===== config.mk =====
export PLATFORM = ihp-sg13g2
export DESIGN_NAME = interrupt_request_register
export DESIGN_NICKNAME = d
export VERILOG_FILES = /design/src/rtl/interrupt_request_register.sv
export SDC_FILE = /design/constraint.sdc
export NUM_CORES = 1
export LEC_CHECK = 0
export ABC_AREA = 0
export BUFFER_PORTS_ARGS = -buffer_cell sg13g2_buf_4
export CELL_PAD_IN_SITES_DETAIL_PLACEMENT = 0
export CELL_PAD_IN_SITES_GLOBAL_PLACEMENT = 2
export CORE_ASPECT_RATIO = 1.5
export CORE_MARGIN = 20
export CORE_UTILIZATION = 36
export CTS_BUF_LIST = sg13g2_buf_2
export DETAILED_ROUTE_END_ITERATION = 8
export MAX_ROUTING_LAYER = Metal4
export PLACE_DENSITY = 0.76
export SETUP_SLACK_MARGIN = 0.02
export SLEW_MARGIN = 5
export SYNTH_ARGS = -nofsm -noshare
export SYNTH_HDL_FRONTEND = slang
export SYNTH_SLANG_ARGS = --single-unit

===== constraint.sdc =====
create_clock -name clk_i -period 0.8 [get_ports clk_i]
set_clock_uncertainty 0.2 [all_clocks]
set_input_delay 0.08 -clock clk_i [delete_from_list [all_inputs] [get_ports clk_i]]
set_output_delay 0.08 -clock clk_i [all_outputs]
set_load 0.01 [all_outputs]

===== src/rtl/interrupt_request_register.sv =====
// interrupt_request_register: 8259A-style IRR with IR synchronizers, edge/level
// triggering, acknowledge clear with freeze until INTA_2, and spurious detection.
`default_nettype none

module interrupt_request_register #(
  parameter int SYNC_STAGES = 2
) (
  input  logic       clk_i,
  input  logic       rst_ni,
  input  logic [7:0] ir_i,
  input  logic       ltim_i,
  input  logic       icw1_write_i,
  input  logic       inta1_i,
  input  logic       inta2_i,
  input  logic [7:0] isr_irr_i,
  output logic [7:0] irr_o,
  output logic       spurious_o
);

  localparam int CNT_MAX = SYNC_STAGES + 1;
  localparam int CNT_W   = $clog2(CNT_MAX + 1);

  typedef enum logic [0:0] {
    IDLE   = 1'b0,
    FROZEN = 1'b1
  } state_e;

  logic [SYNC_STAGES-1:0][7:0] sync_q;
  logic [CNT_W-1:0]            cnt_q;
  logic [7:0]                  armed_q, armed_d;
  logic [7:0]                  latch_q, latch_d;
  logic [7:0]                  irr_q, irr_d;
  logic                        spurious_q, spurious_d;
  state_e                      state_q, state_d;

  logic [7:0] ir_s;
  logic       settled;
  logic       ack;
  logic [7:0] hit;
  logic [7:0] req;

  assign ir_s    = sync_q[SYNC_STAGES-1];
  assign settled = (cnt_q == CNT_W'(CNT_MAX));
  assign ack     = inta1_i && (state_q == IDLE);
  assign hit     = isr_irr_i & irr_q;

  always_comb begin
    armed_d    = armed_q;
    latch_d    = latch_q;
    irr_d      = irr_q;
    state_d    = state_q;
    spurious_d = 1'b0;
    req        = 8'h00;

    // Arming is held off until the synchronizers have flushed their reset zeros.
    armed_d = ~ir_s & (armed_q | {8{settled}});
    latch_d = ir_s & (latch_q | armed_q);
    if (ack) begin
      latch_d = latch_d & ~hit;
    end
    req = ltim_i ? ir_s : latch_d;

    case (state_q)
      IDLE: begin
        if (inta1_i) begin
          irr_d      = req & ~hit;
          spurious_d = (hit == 8'h00);
          state_d    = FROZEN;
        end else begin
          irr_d = req;
        end
      end
      FROZEN: begin
        if (inta2_i) begin
          state_d = IDLE;
        end
      end
      default: state_d = IDLE;
    endcase

    if (!settled) begin
      irr_d = 8'h00;
    end

    if (icw1_write_i) begin
      armed_d    = 8'h00;
      latch_d    = 8'h00;
      irr_d      = 8'h00;
      state_d    = IDLE;
      spurious_d = 1'b0;
    end
  end

  always_ff @(posedge clk_i or negedge rst_ni) begin
    if (!rst_ni) begin
      sync_q     <= '0;
      cnt_q      <= '0;
      armed_q    <= 8'h00;
      latch_q    <= 8'h00;
      irr_q      <= 8'h00;
      spurious_q <= 1'b0;
      state_q    <= IDLE;
    end else begin
      sync_q     <= {sync_q[SYNC_STAGES-2:0], ir_i};
      if (!settled) begin
        cnt_q <= cnt_q + CNT_W'(1);
      end
      armed_q    <= armed_d;
      latch_q    <= latch_d;
      irr_q      <= irr_d;
      spurious_q <= spurious_d;
      state_q    <= state_d;
    end
  end

  assign irr_o      = irr_q;
  assign spurious_o = spurious_q;

endmodule

`default_nettype wire


===== ihp-sg13g2_excerpts/config.mk =====
# Excerpt of ihp-sg13g2/config.mk
# The design's config.mk overrides what is set with ?=.
export DONT_USE_CELLS += \
sg13g2_lgcp_1 \
sg13g2_sighold \
sg13g2_slgcp_1 \
sg13g2_dfrbp_2
export IO_PLACER_V ?= Metal2
export IO_PLACER_H ?= Metal3
export MIN_ROUTING_LAYER    ?= Metal2
export MAX_ROUTING_LAYER    ?= Metal5

===== ihp-sg13g2_excerpts/tech.lef =====
# Excerpt of ihp-sg13g2/lef/sg13g2_tech.lef
LAYER Metal2
  TYPE ROUTING ;
  DIRECTION VERTICAL ;
  PITCH 0.48 ;
  WIDTH 0.20 ;
END Metal2
LAYER Metal3
  TYPE ROUTING ;
  DIRECTION HORIZONTAL ;
  PITCH 0.42 ;
  WIDTH 0.20 ;
END Metal3
LAYER Metal4
  TYPE ROUTING ;
  DIRECTION VERTICAL ;
  PITCH 0.48 ;
  WIDTH 0.20 ;
END Metal4
LAYER Metal5
  TYPE ROUTING ;
  DIRECTION HORIZONTAL ;
  PITCH 0.42 ;
  WIDTH 0.20 ;
END Metal5
# Excerpt of ihp-sg13g2/lef/sg13g2_stdcell.lef
SITE CoreSite
  CLASS CORE ;
  SIZE 0.48 BY 3.78 ;
END CoreSite

===== ihp-sg13g2_excerpts/setRC.tcl =====
# Excerpt of ihp-sg13g2/setRC.tcl
# kohm/um and pF/um, for estimates until the routed wires are extracted.
set_layer_rc -layer Metal2 -resistance 2.53519E-03 -capacitance 1.69121E-04
set_layer_rc -layer Metal3 -resistance 1.54329E-03 -capacitance 1.82832E-04
set_layer_rc -layer Metal4 -resistance 6.31424E-04 -capacitance 1.66454E-04
set_layer_rc -layer Metal5 -resistance 6.84051E-04 -capacitance 8.57431E-05
set_wire_rc -signal -resistance 2.07259E-03 -capacitance 1.73072E-04
set_wire_rc -clock -resistance 2.48603E-03 -capacitance 1.44812E-04

===== ihp-sg13g2_excerpts/cells.lib =====
/* An excerpt, not the whole library; the values are those that the flow read. It holds, for a
   selection of cell families, the type with the most instances after synthesis of run 1. Some cells
   of the worst setup path after synthesis of run 1 are included. Some of that path's arcs have
   their delay table, in full. The other tables are samples, cut to their first index points.
   Everything else is left out. */
/* ihp-sg13g2/lib/sg13g2_stdcell_typ_1p20V_25C.lib */
library (sg13g2_stdcell_typ_1p20V_25C) {
  delay_model : table_lookup;
  capacitive_load_unit (1,pf);
  leakage_power_unit : "1pW";
  time_unit : "1ns";
  voltage_unit : "1V";
  nom_temperature : 25;
  nom_voltage : 1.2;
  operating_conditions (sg13g2_stdcell_typ_1p20V_25C) {
    process : 1;
    temperature : 25;
    voltage : 1.2;
  }
  lu_table_template (TIMING_DELAY_7x7ds1) {
    variable_1 : input_net_transition;
    variable_2 : total_output_net_capacitance;
  }
  power_lut_template (passive_POWER_7x1ds1) {
    variable_1 : input_transition_time;
  }
  cell (sg13g2_and2_2) {
    area : 10.8864;
    pin (X) {
      direction : "output";
      function : "(A*B)";
      max_capacitance : 0.6;
      timing () {
        related_pin : "A";
        timing_sense : positive_unate;
        timing_type : combinational;
        cell_rise (TIMING_DELAY_7x7ds1) {
          index_1 ("0.0186, 0.0966, 0.174, 0.3294, 0.6408, 1.263, 2.5074");
          index_2 ("0.001, 0.0468, 0.078, 0.1296, 0.216, 0.36, 0.6");
          values ( \
            "0.0820807, 0.159907, 0.203916, 0.275894, 0.395791, 0.595289, 0.927413", \
            "0.118442, 0.19711, 0.241118, 0.313148, 0.432952, 0.632504, 0.964502", \
            "0.144467, 0.225039, 0.269157, 0.341088, 0.460988, 0.660486, 0.993144", \
            "0.182449, 0.26686, 0.310517, 0.38244, 0.502466, 0.701372, 1.03367", \
            "0.23521, 0.328383, 0.37218, 0.443671, 0.562209, 0.760825, 1.09278", \
            "0.306442, 0.415833, 0.461847, 0.532135, 0.650169, 0.848118, 1.17892", \
            "0.401213, 0.535841, 0.585831, 0.658504, 0.77806, 0.974555, 1.30447" \
          );
        }
      }
    }
    pin (A) {
      direction : "input";
      capacitance : 0.00253864;
    }
    pin (B) {
      direction : "input";
      capacitance : 0.00255322;
    }
  }
  cell (sg13g2_buf_4) {
    area : 14.5152;
    pin (X) {
      direction : "output";
      function : "A";
      max_capacitance : 1.2;
      timing () {
        related_pin : "A";
        timing_sense : positive_unate;
        timing_type : combinational;
        cell_rise (TIMING_DELAY_7x7ds1) {
          index_1 ("0.0186, 0.0966, 0.174, 0.3294, 0.6408, 1.263, 2.5074");
          index_2 ("0.001, 0.0936, 0.156, 0.2592, 0.432, 0.72, 1.2");
          values ( \
            "0.0708627, 0.146472, 0.190494, 0.262318, 0.382614, 0.582578, 0.915767", \
            "0.112562, 0.189354, 0.233147, 0.305124, 0.425221, 0.625319, 0.958699", \
            "0.142069, 0.221334, 0.264958, 0.336668, 0.456993, 0.657009, 0.989728", \
            "0.186016, 0.270647, 0.313167, 0.384914, 0.504516, 0.704125, 1.03711", \
            "0.250398, 0.343617, 0.387176, 0.458528, 0.576566, 0.774763, 1.10751", \
            "0.343592, 0.452729, 0.497676, 0.567669, 0.685707, 0.882699, 1.21466", \
            "0.476174, 0.609273, 0.659483, 0.731131, 0.84833, 1.04444, 1.3752" \
          );
        }
      }
    }
    pin (A) {
      direction : "input";
      capacitance : 0.00370215;
    }
  }
  cell (sg13g2_dfrbpq_1) {
    area : 48.9888;
    cell_leakage_power : 510.516;
    pin (Q) {
      direction : "output";
      function : "IQ";
      max_capacitance : 0.3;
    }
    pin (CLK) {
      direction : "input";
      capacitance : 0.00276968;
      internal_power () {
        rise_power (passive_POWER_7x1ds1) {
          index_1 ("0.0186, 0.0966, 0.174");
          values ( \
            "0.0110468, 0.0106605, 0.0106869" \
          );
        }
      }
    }
    pin (D) {
      direction : "input";
      capacitance : 0.00141962;
    }
    pin (RESET_B) {
      direction : "input";
      capacitance : 0.00508666;
    }
    ff (IQ,IQN) {
      clear : "RESET_B'";
      clocked_on : "CLK";
      next_state : "D";
    }
  }
  cell (sg13g2_nand3_1) {
    area : 9.072;
    cell_leakage_power : 87.1848;
    pin (Y) {
      direction : "output";
      function : "!(A*B*C)";
      max_capacitance : 0.3;
    }
    pin (A) {
      direction : "input";
      capacitance : 0.00287977;
    }
    pin (B) {
      direction : "input";
      capacitance : 0.00300949;
    }
    pin (C) {
      direction : "input";
      capacitance : 0.00297917;
    }
  }
  cell (sg13g2_nand4_1) {
    area : 10.8864;
    pin (Y) {
      direction : "output";
      function : "!(A*B*C*D)";
      max_capacitance : 0.3;
      timing () {
        related_pin : "D";
        timing_sense : negative_unate;
        timing_type : combinational;
        cell_fall (TIMING_DELAY_7x7ds1) {
          index_1 ("0.0186, 0.0966, 0.174, 0.3294, 0.6408, 1.263, 2.5074");
          index_2 ("0.001, 0.0234, 0.039, 0.0648, 0.108, 0.18, 0.3");
          values ( \
            "0.0829563, 0.26089, 0.383439, 0.585524, 0.924268, 1.4886, 2.429", \
            "0.108794, 0.289985, 0.412895, 0.615797, 0.954387, 1.51909, 2.45905", \
            "0.1265, 0.313436, 0.436884, 0.639755, 0.978807, 1.54337, 2.48389", \
            "0.15249, 0.354015, 0.480567, 0.684932, 1.02435, 1.58912, 2.53059", \
            "0.187634, 0.422377, 0.557601, 0.77073, 1.11463, 1.68012, 2.62139", \
            "0.228723, 0.531543, 0.685669, 0.918641, 1.28188, 1.86062, 2.80524", \
            "0.284925, 0.693449, 0.885356, 1.15815, 1.56272, 2.18255, 3.1595" \
          );
        }
      }
    }
    pin (A) {
      direction : "input";
      capacitance : 0.00287103;
    }
    pin (B) {
      direction : "input";
      capacitance : 0.00301034;
    }
    pin (C) {
      direction : "input";
      capacitance : 0.00302907;
    }
    pin (D) {
      direction : "input";
      capacitance : 0.00299934;
    }
  }
  cell (sg13g2_nor2_1) {
    area : 7.2576;
    cell_leakage_power : 82.9235;
    pin (Y) {
      direction : "output";
      function : "!(A+B)";
      max_capacitance : 0.3;
    }
    pin (A) {
      direction : "input";
      capacitance : 0.00304068;
    }
    pin (B) {
      direction : "input";
      capacitance : 0.00291906;
    }
  }
}

---- Yosys cells after proc, flatten, opt, wreduce, memory -nomap -nowiden ----
Cells that the tools add are included.
storage, ports and cells
  output and inout port bits .............. 9
  bits of input ports ..................... 22
  register bits ........................... 44
  logic and storage cells ................. 38
cells by class
  equal/unequal tests ..................... 2
  muxes and demuxes ....................... 15
  bitwise gates (word level) .............. 10
  reductions and logical operators ........ 2
  add/subtract/negate cells ............... 1
operators by type and width
  kind                                                            number
  8-bit two-way mux                                               8
  8-bit bitwise AND                                               5
  8-bit NOT                                                       2
  8-bit bitwise OR                                                2
  8-bit zero test                                                 1
  1-bit two-way mux                                               6
  3-bit inequality test (second input constant)                   1
  2-bit by 1-bit adder with 2-bit output (second input constant)  1
  2-bit equality test (second input constant)                     1
  1-bit case mux with 2 select lines                              1
  1-bit logical AND                                               1
  1-bit NOT                                                       1

---- Longest topological paths before layout ----
Gate-level depths: netlist of run 1.
  depth after elaboration ................. 10
  mapped depth ............................ 5
  depth with buffers taken out ............ 3

---- Worst setup path before layout of run 1 ----
No wires, ideal clock.
  path kind ............................... reg2reg
  start ................................... reg cnt_q[0]
  end ..................................... reg irr_q[6], in the netlist irr_o[6]
  arrival ................................. 605 ps
  cell stages (with the launch flop) ...... 6
  slack ................................... -132 ps
  clock period less this slack ............ 932 ps
  cell sequence ........................... dfrbpq_1 -> and2_2 -> buf_8 -> buf_4 -> nand4_1 -> o21ai_1
on the way
  word-level cells in the longest chain between the ends .. 3
  elaborated cells on any way between the ends .. 4
  classes of those cells .................. 2 x eq/ne; 2 x mux
ends and longest elaborated chain
  element                  line  text
  start, declared          29    logic [CNT_W-1:0] cnt_q;
  start signal, assigned   106   cnt_q <= cnt_q + CNT_W'(1);
  2-bit equality test (*)  43    assign settled = (cnt_q == CNT_W'(CNT_MAX));
  8-bit two-way mux        81    if (!settled) begin
  8-bit two-way mux        85    if (icw1_write_i) begin
  end signal, assigned     110   irr_q <= irr_d;
  end, declared            32    logic [7:0] irr_q, irr_d;
Mark *: on every way between the ends. The rest lies on a longest branch, timed or not.
A chain may end at the register's enable or synchronous reset.

---- Worst setup path in the final report of run 1 ----
  start ................................... reg cnt_q[1]
  end ..................................... reg irr_q[0], in the netlist irr_o[0]
The elaborated chain is that of the path after synthesis.

---- Cells and area after synthesis of run 1, for the excerpt's cell types ----
cells by type
  cell type                      number  area of all instances (um^2)
  dfrbpq_1                       44      2155.5
  nor2_1                         22      159.7
  nand3_1                        18      163.3
  nand4_1                        10      108.9
  buf_4                          3       43.5
  and2_2                         1       10.9
  types not in the excerpt (17)  61      644.1
  total                          159     3285.9

---- Cell delays on the worst setup path before layout of run 1 ----
No wires, ideal clock.
start of the path
  path kind ............................... reg2reg
  clock arrival at the launching flip-flop .. 0.0000 ns
arc by arc
  cell type  arc     edge in and out  slew at the input (ns)  load (pF)  arc delay (ns)
  dfrbpq_1   CLK->Q  rise->rise       0.0000                  0.0081     0.1681
  and2_2     A->X    rise->rise       0.0445                  0.0087     0.1073
  buf_8      A->X    rise->rise       0.0374                  0.0257     0.0747
  buf_4      A->X    rise->rise       0.0271                  0.0302     0.0993
  nand4_1    D->Y    rise->fall       0.0471                  0.0031     0.1094
  o21ai_1    B1->Y   fall->rise       0.0774                  0.0014     0.0458
end of the path
  arrival ................................. 0.6046 ns
  required time ........................... 0.4723 ns
  slack ................................... -0.1322 ns

==> key figures, run 1 <==
Drt
  • Metal3 WL post-DR: between 2 and 3 mm
  • Wire length on Metal4: 123 µm
  • Vias per cell: 5.67
  • Routed Wire Length: slightly below 7 mm
  • DRC viols: 0
  • DRT antenna net count: 0
  • Pre-antenna DRT Iters: 4
  • Vias: about 1500
  • Metal2 Routed Length: roughly 4 mm
  • Routed len/inst: 25.5 µm
  • Initial DRC Count: 85

STA
  • Worst hold slack: -0.179 ns
  • Relative slew margins: 0.922
  • Max Freq: 1.03 GHz
  • Fin crit share: 1.21
  • Final min period: 0.971 ns
  • Final slew viol count: 0
  • Setup TNS: -5.84 ns
  • Final Hold Fails: 19
  • Max-fanout violation count: 0
  • Final setup margin: -0.171 ns
  • Final Setup Violations: 75
  • Worst-Margin Slew: 0.196 ns
  • RSZ-0062 raised after global routing: yes

Global route
  • Grt Metal3 use: 0.0769
  • Largest net degree at the start of global routing: 9
  • Vias in the first global route: between 1500 and 2000
  • Metal2 Usage GRT: 0.144
  • Metal4 GRT Util: 0
  • Total global-route track usage: 0.0740
  • Gr ovfl total: 0
  • Initial antenna violation count: 0
  • First-pass GRT wire length: roughly 10 mm
  • Top Usage Layer GRT: Metal2

Floorplanning
  • # rows: 30
  • Chip height: approximately 160 µm
  • I/O pins: 31
  • Die Wd: 118 µm
  • Initial Utilization: 0.373
  • Core Area: 8820 µm²
  • Die ar.: between 15000 and 20000 µm²
  • TAP cells: 0

Run
  • Max-cap check violation count: 0

Placement
  • Worst slack at placement: -0.149 ns
  • Buffers on Ports: 30
  • Final HPWL DP: roughly 4.7 mm
  • RePlAce Congestion: 0.615
  • Placed cell count: between 200 and 250
  • Cell area after placement: between 4000 and 5000 µm²

Critical path
  • Crit start category: register
  • CP required: between 0.7 and 0.8 ns
  • FF-to-FF path depth: 4
  • Critical path type: register to register
  • Critical Path AT: ~0.91 ns
  • Worst Path Max Fanout: 4
  • Crit. End Element: register

Pwr
  • Lkg Pwr: 287 nW
  • Pwr per Cell Area: just under 900 nW/µm²
  • Max VDD drop: roughly 0.0065 V

Finish
  • Fin nets: about 290
  • Share of cells above drive strength 1: 0.416
  • Finished Core Util: 0.546
  • Post-route cell area: between 4000 and 5000 µm²
  • Diodes inserted: 0
  • Area growth syn-to-layout: 46.6%
  • Fillers: 478
  • Non-Filler Instances: 267

Yosys
  • Post-synthesis instance total: 159
  • Share of Yosys cell area claimed by the top area cell type: 0.656
  • Most numerous cell in the Yosys netlist: dfrbpq_1
  • Commonest cells in the netlist: 44 x dfrbpq_1, 22 x nor2_1, 18 x nand3_1
  • Distinct cells, synth: 23
  • Synth Cell Area: 3290 µm²
  • Synth top area cells: dfrbpq_1 66%, nand3_1 5.0%, nor2_1 4.9%
  • Post-synthesis sequential area ratio: 0.656
  • Yosys warns: 1
  • Synth Net Count: between 150 and 200
  • Synth Flop Type: dfrbpq_1
  • Flops & latches, synth: 44
  • Mapped Avg Cell Area: 20.7 µm²
  • Yosys top cell by area: dfrbpq_1

Clock tree
  • Clock Latency Late Sink: 0.26 ns
  • Sink Count: between 40 and 50
  • Clock transition at path regs: roughly 0.07 ns
  • H-tree levels: 3
  • CTS tree: built
  • CTS root buf: buf_2
  • Clock buffer depth: 2
  • Inserted Clock Buffers: 9

Hold path
  • Min-delay worst type: input port to register
  • Hold path depth: 2

Status
  • Failing checks: negative hold slack, negative setup slack
  • Status: complete, but fails checks
-- per-layer routing --
metal / up-vias / part of all wire
Metal1: 801 / -
Metal3: 28 / 0.39
Metal5: - / 0
Metal4: 0 / 0.018
Metal2: 685 / 0.59
-- registers in the layout, indices dropped and copies added, names as in the netlist --
name and count:
state_q 1, latch_q 8, spurious_o 1, cnt_q 2, ir_s 8, armed_q 8, irr_o 8, sync_q 8
-- cell type report --
class | instances | area [µm²] | share of cell area
clock inverters | 4 | 21.8 | 0.00452
flip-flops and latches | 44 | 2160 | 0.449
multi-input cells | 99 | 1130 | 0.234
repair buffers | 102 | 1340 | 0.279
inverters | 9 | 78.0 | 0.0162
clock buffers | 9 | 81.6 | 0.0169
-- worst paths after layout --
| kind | startpoint | endpoint | slack, ns |
|---|---|---|---|
| worst max-delay path | cnt_q[1] | irr_o[0] | -0.17 |
| worst min-delay path | icw1_write_i | armed_q[0] | -0.18 |
| worst max register to register | cnt_q[1] | irr_o[0] | -0.17 |
| worst min register to register | sync_q[6] | ir_s[6] | 0 |
| max in group asynchronous | rst_ni | spurious_o | -0.12 |
| min in group asynchronous | rst_ni | sync_q[0] | 0.29 |
-- critical path: stages (launching register included) --
cell and delay, ns:
dfrbpq_1 0.20, and2_2 0.14, nand3_1 0.09, buf_2 0.12
o21ai_1 0.10
-- repair_timing --
action / in CTS / in global routing
pin swaps: 11 / 10
hold buffers: 10 / 2
setup buffers: 11 / 7
endpoints found under the setup margin: 34 / 36
resized for setup: 40 / 15
endpoints found under the hold margin: 74 / 67
cloned: 0 / 0
-- through the flow --
stage	hold slack [ns]	total power, mW
final	-0.179	4.24
after global routing	-0.227	4.39
after CTS	-0.201	4.22
after detailed placement	-0.0279	3.44
after global placement	-0.0281	3.43
after floorplan	-0.0878	3.24
-- cells in the final DEF, fill, tap and decap left out, types with 8 or more instances in the layout --
| cell | instances |
|---|---|
| buf_1 | 35 |
| buf_2 | 23 |
| buf_4 | 22 |
| buf_8 | 19 |
| dfrbpq_1 | 39 |
| dlygate4sd3_1 | 12 |
| inv_1 | 12 |
| nand3_1 | 18 |
| nand4_1 | 10 |
| nor2_1 | 8 |
| nor2_2 | 14 |
| nor4_2 | 8 |
| o21ai_1 | 8 |
-- logic make-up after synthesis --
kind of cell	after synthesis	synth area share
AND/OR/NAND/NOR	89	0.255
flip-flops	44	0.656
buffers and inverters	16	0.0613
AO/OA/AOI/OAI	10	0.0276
-- power by group --
group          switching, mW  internal [mW]
Clock                  0.473          0.238
Sequential            0.0410           3.03
Combinational          0.192          0.275
Note: power is estimated with default switching activity, not from simulation.
==> inputs of run 2 (changes only) <==
--- a/constraint.sdc
+++ b/constraint.sdc
@@ -4,2 +4,2 @@
 set_output_delay 0.08 -clock clk_i [all_outputs]
-set_load 0.01 [all_outputs]
+set_load 0.05 [all_outputs]
==> key figures, run 2 (same netlist as run 1, synthesis figures left out) <==
STA
  • Final Hold Fails: 46
  • Worst hold slack: -0.133 ns
  • Final min period: 1.03 ns
  • Final setup margin: -0.226 ns
  • Setup TNS: -6.39 ns
  • Relative slew margins: 0.921
  • Final slew viol count: 0
  • Max Freq: between 0.9 and 1 GHz
  • Worst-Margin Slew: 0.197 ns
  • Fin crit share: 1.28
  • Final Setup Violations: 52
  • RSZ-0062 raised after global routing: yes
  • Max-fanout violation count: 0

Pwr
  • Net Sw Frac: 0.176
  • Pwr Total: between 4 and 5 mW
  • Internal power: 3.66 mW
  • Clk network pwr share: 0.174
  • Sequential Power Share: 0.693
  • Lkg Pwr: 276 nW
  • Combinational Power Share: 0.134
  • Max VDD drop: slightly above 0.006 V
  • Psw: 0.779 mW
  • Pwr per Cell Area: 855 nW/µm²

Finish
  • Post-route cell area: 5190 µm²
  • Area growth syn-to-layout: 58.0%
  • Most common cell after layout, fill and taps aside: buf_1
  • Most frequent cells in the layout: 34 x buf_1, 33 x dfrbpq_1, 23 x buf_2, 23 x buf_4, 19 x buf_8
  • Fin nets: 291
  • Non-Filler Instances: approximately 270
  • Fillers: ~450
  • Share of cells above drive strength 1: 0.487
  • Diodes inserted: 0

Global route
  • Grt Metal3 use: 0.0762
  • Top Usage Layer GRT: Metal2
  • Gr ovfl total: 0
  • Vias in the first global route: ~1700
  • Metal2 Usage GRT: 0.161
  • Total global-route track usage: 0.0786
  • First-pass GRT wire length: about 11 mm
  • Initial antenna violation count: 0
  • Largest net degree at the start of global routing: 9
  • Metal4 GRT Util: 0

Drt
  • Routed Wire Length: 7.06 mm
  • Vias: 1554
  • Initial DRC Count: 112
  • Routed len/inst: around 26 µm
  • Pre-antenna DRT Iters: 4
  • DRT antenna net count: 0
  • DRC viols: 0
  • Vias per cell: between 5 and 6

Hold path
  • Min-delay worst type: input port to register
  • Hold path depth: 3

Placement
  • Final HPWL DP: 4.88 mm
  • Placed cell count: 232
  • Buffers on Ports: 30
  • RePlAce Congestion: roughly 0.6
  • Cell area after placement: about 4100 µm²

Critical path
  • CP required: 0.73 ns
  • Critical Path AT: approximately 0.96 ns
  • Worst Path Max Fanout: 4
  • FF-to-FF path depth: 4
  • Crit. End Element: register
  • Crit start category: register
  • Critical path type: register to register

Clock tree
  • H-tree levels: 3
  • Clock Latency Late Sink: ~0.26 ns
  • Sink Count: 44
  • CTS tree: built
  • CTS root buf: buf_2
  • Inserted Clock Buffers: 9
  • Clock transition at path regs: roughly 0.07 ns
  • Clock buffer depth: 2

Floorplanning
  • Core Area: 8820 µm²
  • Die ar.: 18500 µm²
  • TAP cells: 0
  • I/O pins: 31
  • Chip height: roughly 160 µm
  • # rows: 30
  • Die Wd: 118 µm
  • Initial Utilization: 0.373

Status
  • Failing checks: negative hold slack, negative setup slack
  • Status: complete, but fails checks

Run
  • Max-cap check violation count: 0
==> run 2: cell count changes in the layout (fill, tap and decap cells not counted), moves of 2 or more <==
cell           before  now
dlygate4sd3_1      12   10
dfrbpq_2            5   11
nand2_2             0    4
nand2_1             7    3
buf_16              0    8
dfrbpq_1           39   33
==> run 2: path summary, 6_finish.rpt <==
kind	to	slack (ns)	from
hold / removal	spurious_o	-0.13	isr_irr_i[7]
max in group asynchronous	latch_q[4]	-0.17	rst_ni
setup reg to reg	irr_o[3]	-0.23	cnt_q[0]
hold reg to reg	ir_s[4]	0	sync_q[4]
min in group asynchronous	latch_q[1]	-0.03	rst_ni
setup / recovery	irr_o[3]	-0.23	cnt_q[0]
==> run 2: power by group through the flow <==
stage / registers, mW / clock network [mW] / logic (mW)
final: 3.07 / 0.770 / 0.594
after CTS: 3.07 / 0.795 / 0.554
after detailed placement: 3.12 / 0 / 0.387
after floorplan: 3.16 / 0 / 0.123
after global placement: 3.11 / 0 / 0.384
after global routing: 3.07 / 0.876 / 0.629
==> run 2: metrics by stage <==
| step | utilization | worst slack [ns] |
|---|---|---|
| finish | 0.589 | -0.226 |
| global route | 0.589 | -0.261 |
| CTS | 0.567 | -0.209 |
| detailed placement | 0.462 | -0.198 |
| global placement | 0.462 | -0.122 |
| floorplan | - | -0.107 |
==> run 2: layer usage <==
layer	vias to the layer above	wire length (µm)
Metal1	813	-
Metal5	-	0
Metal3	20	2680
Metal4	0	163
Metal2	721	4220
==> run 2: layout make-up <==
| cell class | count | area (µm²) | area share |
|---|---|---|---|
| multi-input cells | 99 | 1150 | 0.222 |
| flip-flops and latches | 44 | 2180 | 0.419 |
| repair buffers | 106 | 1660 | 0.321 |
| clock inverters | 4 | 21.8 | 0.00419 |
| clock buffers | 11 | 99.8 | 0.0192 |
| inverters | 9 | 78.0 | 0.0150 |
==> run 2: critical path, stage by stage (launching register included) <==
cell	delay, ns
dfrbpq_1	0.20
and2_2	0.12
nand3_1	0.14
buf_2	0.14
o21ai_1	0.09
==> run 2: what timing repair did <==
action                     in CTS  in global routing
pin swaps                      16                 17
hold buffers                   10                  1
setup endpoints to repair      35                 55
gates cloned                    0                  0
setup buffers                  13                  6
hold endpoints to repair       42                 34
resized for setup              62                 25
==> inputs of run 3 (changes only) <==
SKIP_CTS_REPAIR_TIMING = 1   (was not set)
==> key figures, run 3 (same netlist as run 1, synthesis figures left out) <==
STA
  • RSZ-0062 raised after global routing: yes
  • Setup TNS: -6.56 ns
  • Max-fanout violation count: 0
  • Final Setup Violations: 52
  • Worst hold slack: -0.131 ns
  • Final setup margin: -0.233 ns
  • Final slew viol count: 0
  • Final min period: approximately 1.0 ns
  • Worst-Margin Slew: 0.199 ns
  • Fin crit share: 1.29
  • Relative slew margins: 0.921
  • Final Hold Fails: 46
  • Max Freq: between 0.9 and 1 GHz

Finish
  • Share of cells above drive strength 1: 0.440
  • Most frequent cells in the layout: 33 x dfrbpq_1, 33 x buf_1, 23 x buf_4
  • Area growth syn-to-layout: 53.2%
  • Storage element area: approximately 2200 µm²
  • Fin nets: between 200 and 300
  • Area of the multi-input gates: 1110 µm²
  • Diodes inserted: 0
  • Fillers: 457
  • Post-route cell area: a little over 5000 µm²

Floorplanning
  • Die Wd: ~120 µm
  • Core Area: about 9000 µm²
  • Initial Utilization: 0.373
  • # rows: 30
  • Die ar.: 18500 µm²
  • TAP cells: 0
  • I/O pins: 31
  • Chip height: between 150 and 200 µm

Placement
  • Buffers on Ports: 30
  • RePlAce Congestion: ~0.6
  • Final HPWL DP: between 4 and 5 mm
  • Worst slack at placement: -0.198 ns
  • Cell area after placement: 4070 µm²

Drt
  • Pre-antenna DRT Iters: 4
  • Vias: approximately 1500
  • Initial DRC Count: around 110
  • Vias per cell: about 5.7
  • DRC viols: 0
  • DRT antenna net count: 0
  • Routed Wire Length: between 6 and 7 mm
  • Routed len/inst: 25.5 µm
  • Wire length on Metal4: 173 µm
  • Metal3 WL post-DR: 2.72 mm
  • Metal2 Routed Length: roughly 4 mm

Clock tree
  • CTS tree: built
  • Clock Latency Late Sink: between 0.2 and 0.3 ns
  • CTS root buf: buf_2
  • Clock buffer depth: 2
  • Sink Count: 44
  • H-tree levels: 3
  • Inserted Clock Buffers: 9
  • Clock transition at path regs: 0.08 ns

Hold path
  • Min-delay worst type: input port to register
  • Hold path start: isr_irr_i[7]

Pwr
  • Lkg Pwr: 282 nW
  • Pwr per Cell Area: between 800 and 900 nW/µm²
  • Max VDD drop: about 0.0057 V

Global route
  • Largest net degree at the start of global routing: 9
  • Gr ovfl total: 0
  • First-pass GRT wire length: between 10 and 15 mm
  • Vias in the first global route: 1557
  • Total global-route track usage: 0.0729
  • Initial antenna violation count: 0

Status
  • Status: complete, but fails checks
  • Failing checks: negative hold slack, negative setup slack

Critical path
  • Worst Path Max Fanout: 4
  • Crit start category: register
  • Critical Path AT: 0.96 ns
  • Critical path type: register to register
  • Crit path launch: cnt_q[0]
  • Crit. End Element: register
  • CP required: around 0.73 ns
  • R2r startpoint: cnt_q[0]

Run
  • Max-cap check violation count: 0
## run 3: path summary, 6_finish.rpt
kind / endpoint / slack (ns) / depth (start not counted)
worst max-delay path: irr_o[3] / -0.23 / 4
worst min-delay path: spurious_o / -0.13 / 3
worst max register to register: irr_o[3] / -0.23 / 4
worst min register to register: ir_s[4] / 0 / 0
max in group asynchronous: latch_q[4] / -0.16 / 4
min in group asynchronous: latch_q[1] / -0.04 / 2
## run 3: layer usage
layer	part of all wire	GRT usage	vias up
Metal1	-	-	801
Metal4	0.026	0	0
Metal5	0	-	-
Metal2	0.57	0.144	711
Metal3	0.40	0.0740	16
## run 3: critical path, stage by stage (launching register included)
cell,delay [ns]
dfrbpq_1,0.20
and2_2,0.13
nand3_1,0.14
buf_2,0.13
o21ai_1,0.10
## run 3: where the power goes
group | internal, mW | total [mW] | switching (mW)
Sequential | 3.03 | 3.07 | 0.0423
Combinational | 0.314 | 0.550 | 0.236
Clock | 0.285 | 0.776 | 0.490
Total | 3.63 | 4.40 | 0.768
## run 3: cell type report
type	instances	share of cell area
clock buffer	11	0.0198
clock inverter	4	0.00432
inverter	9	0.0155
multi-input combinational	99	0.220
sequential	44	0.432
timing repair buffer	99	0.308
## run 3: through the flow
step,instances,power (mW),hold slack [ns],util
finish,266,4.40,-0.131,0.571
global route,266,4.53,-0.158,0.571
CTS,247,4.24,-0.321,0.476
detailed placement,232,3.50,-0.0279,0.462
global placement,232,3.50,-0.0278,0.462
floorplan,159,3.28,-0.0878,-
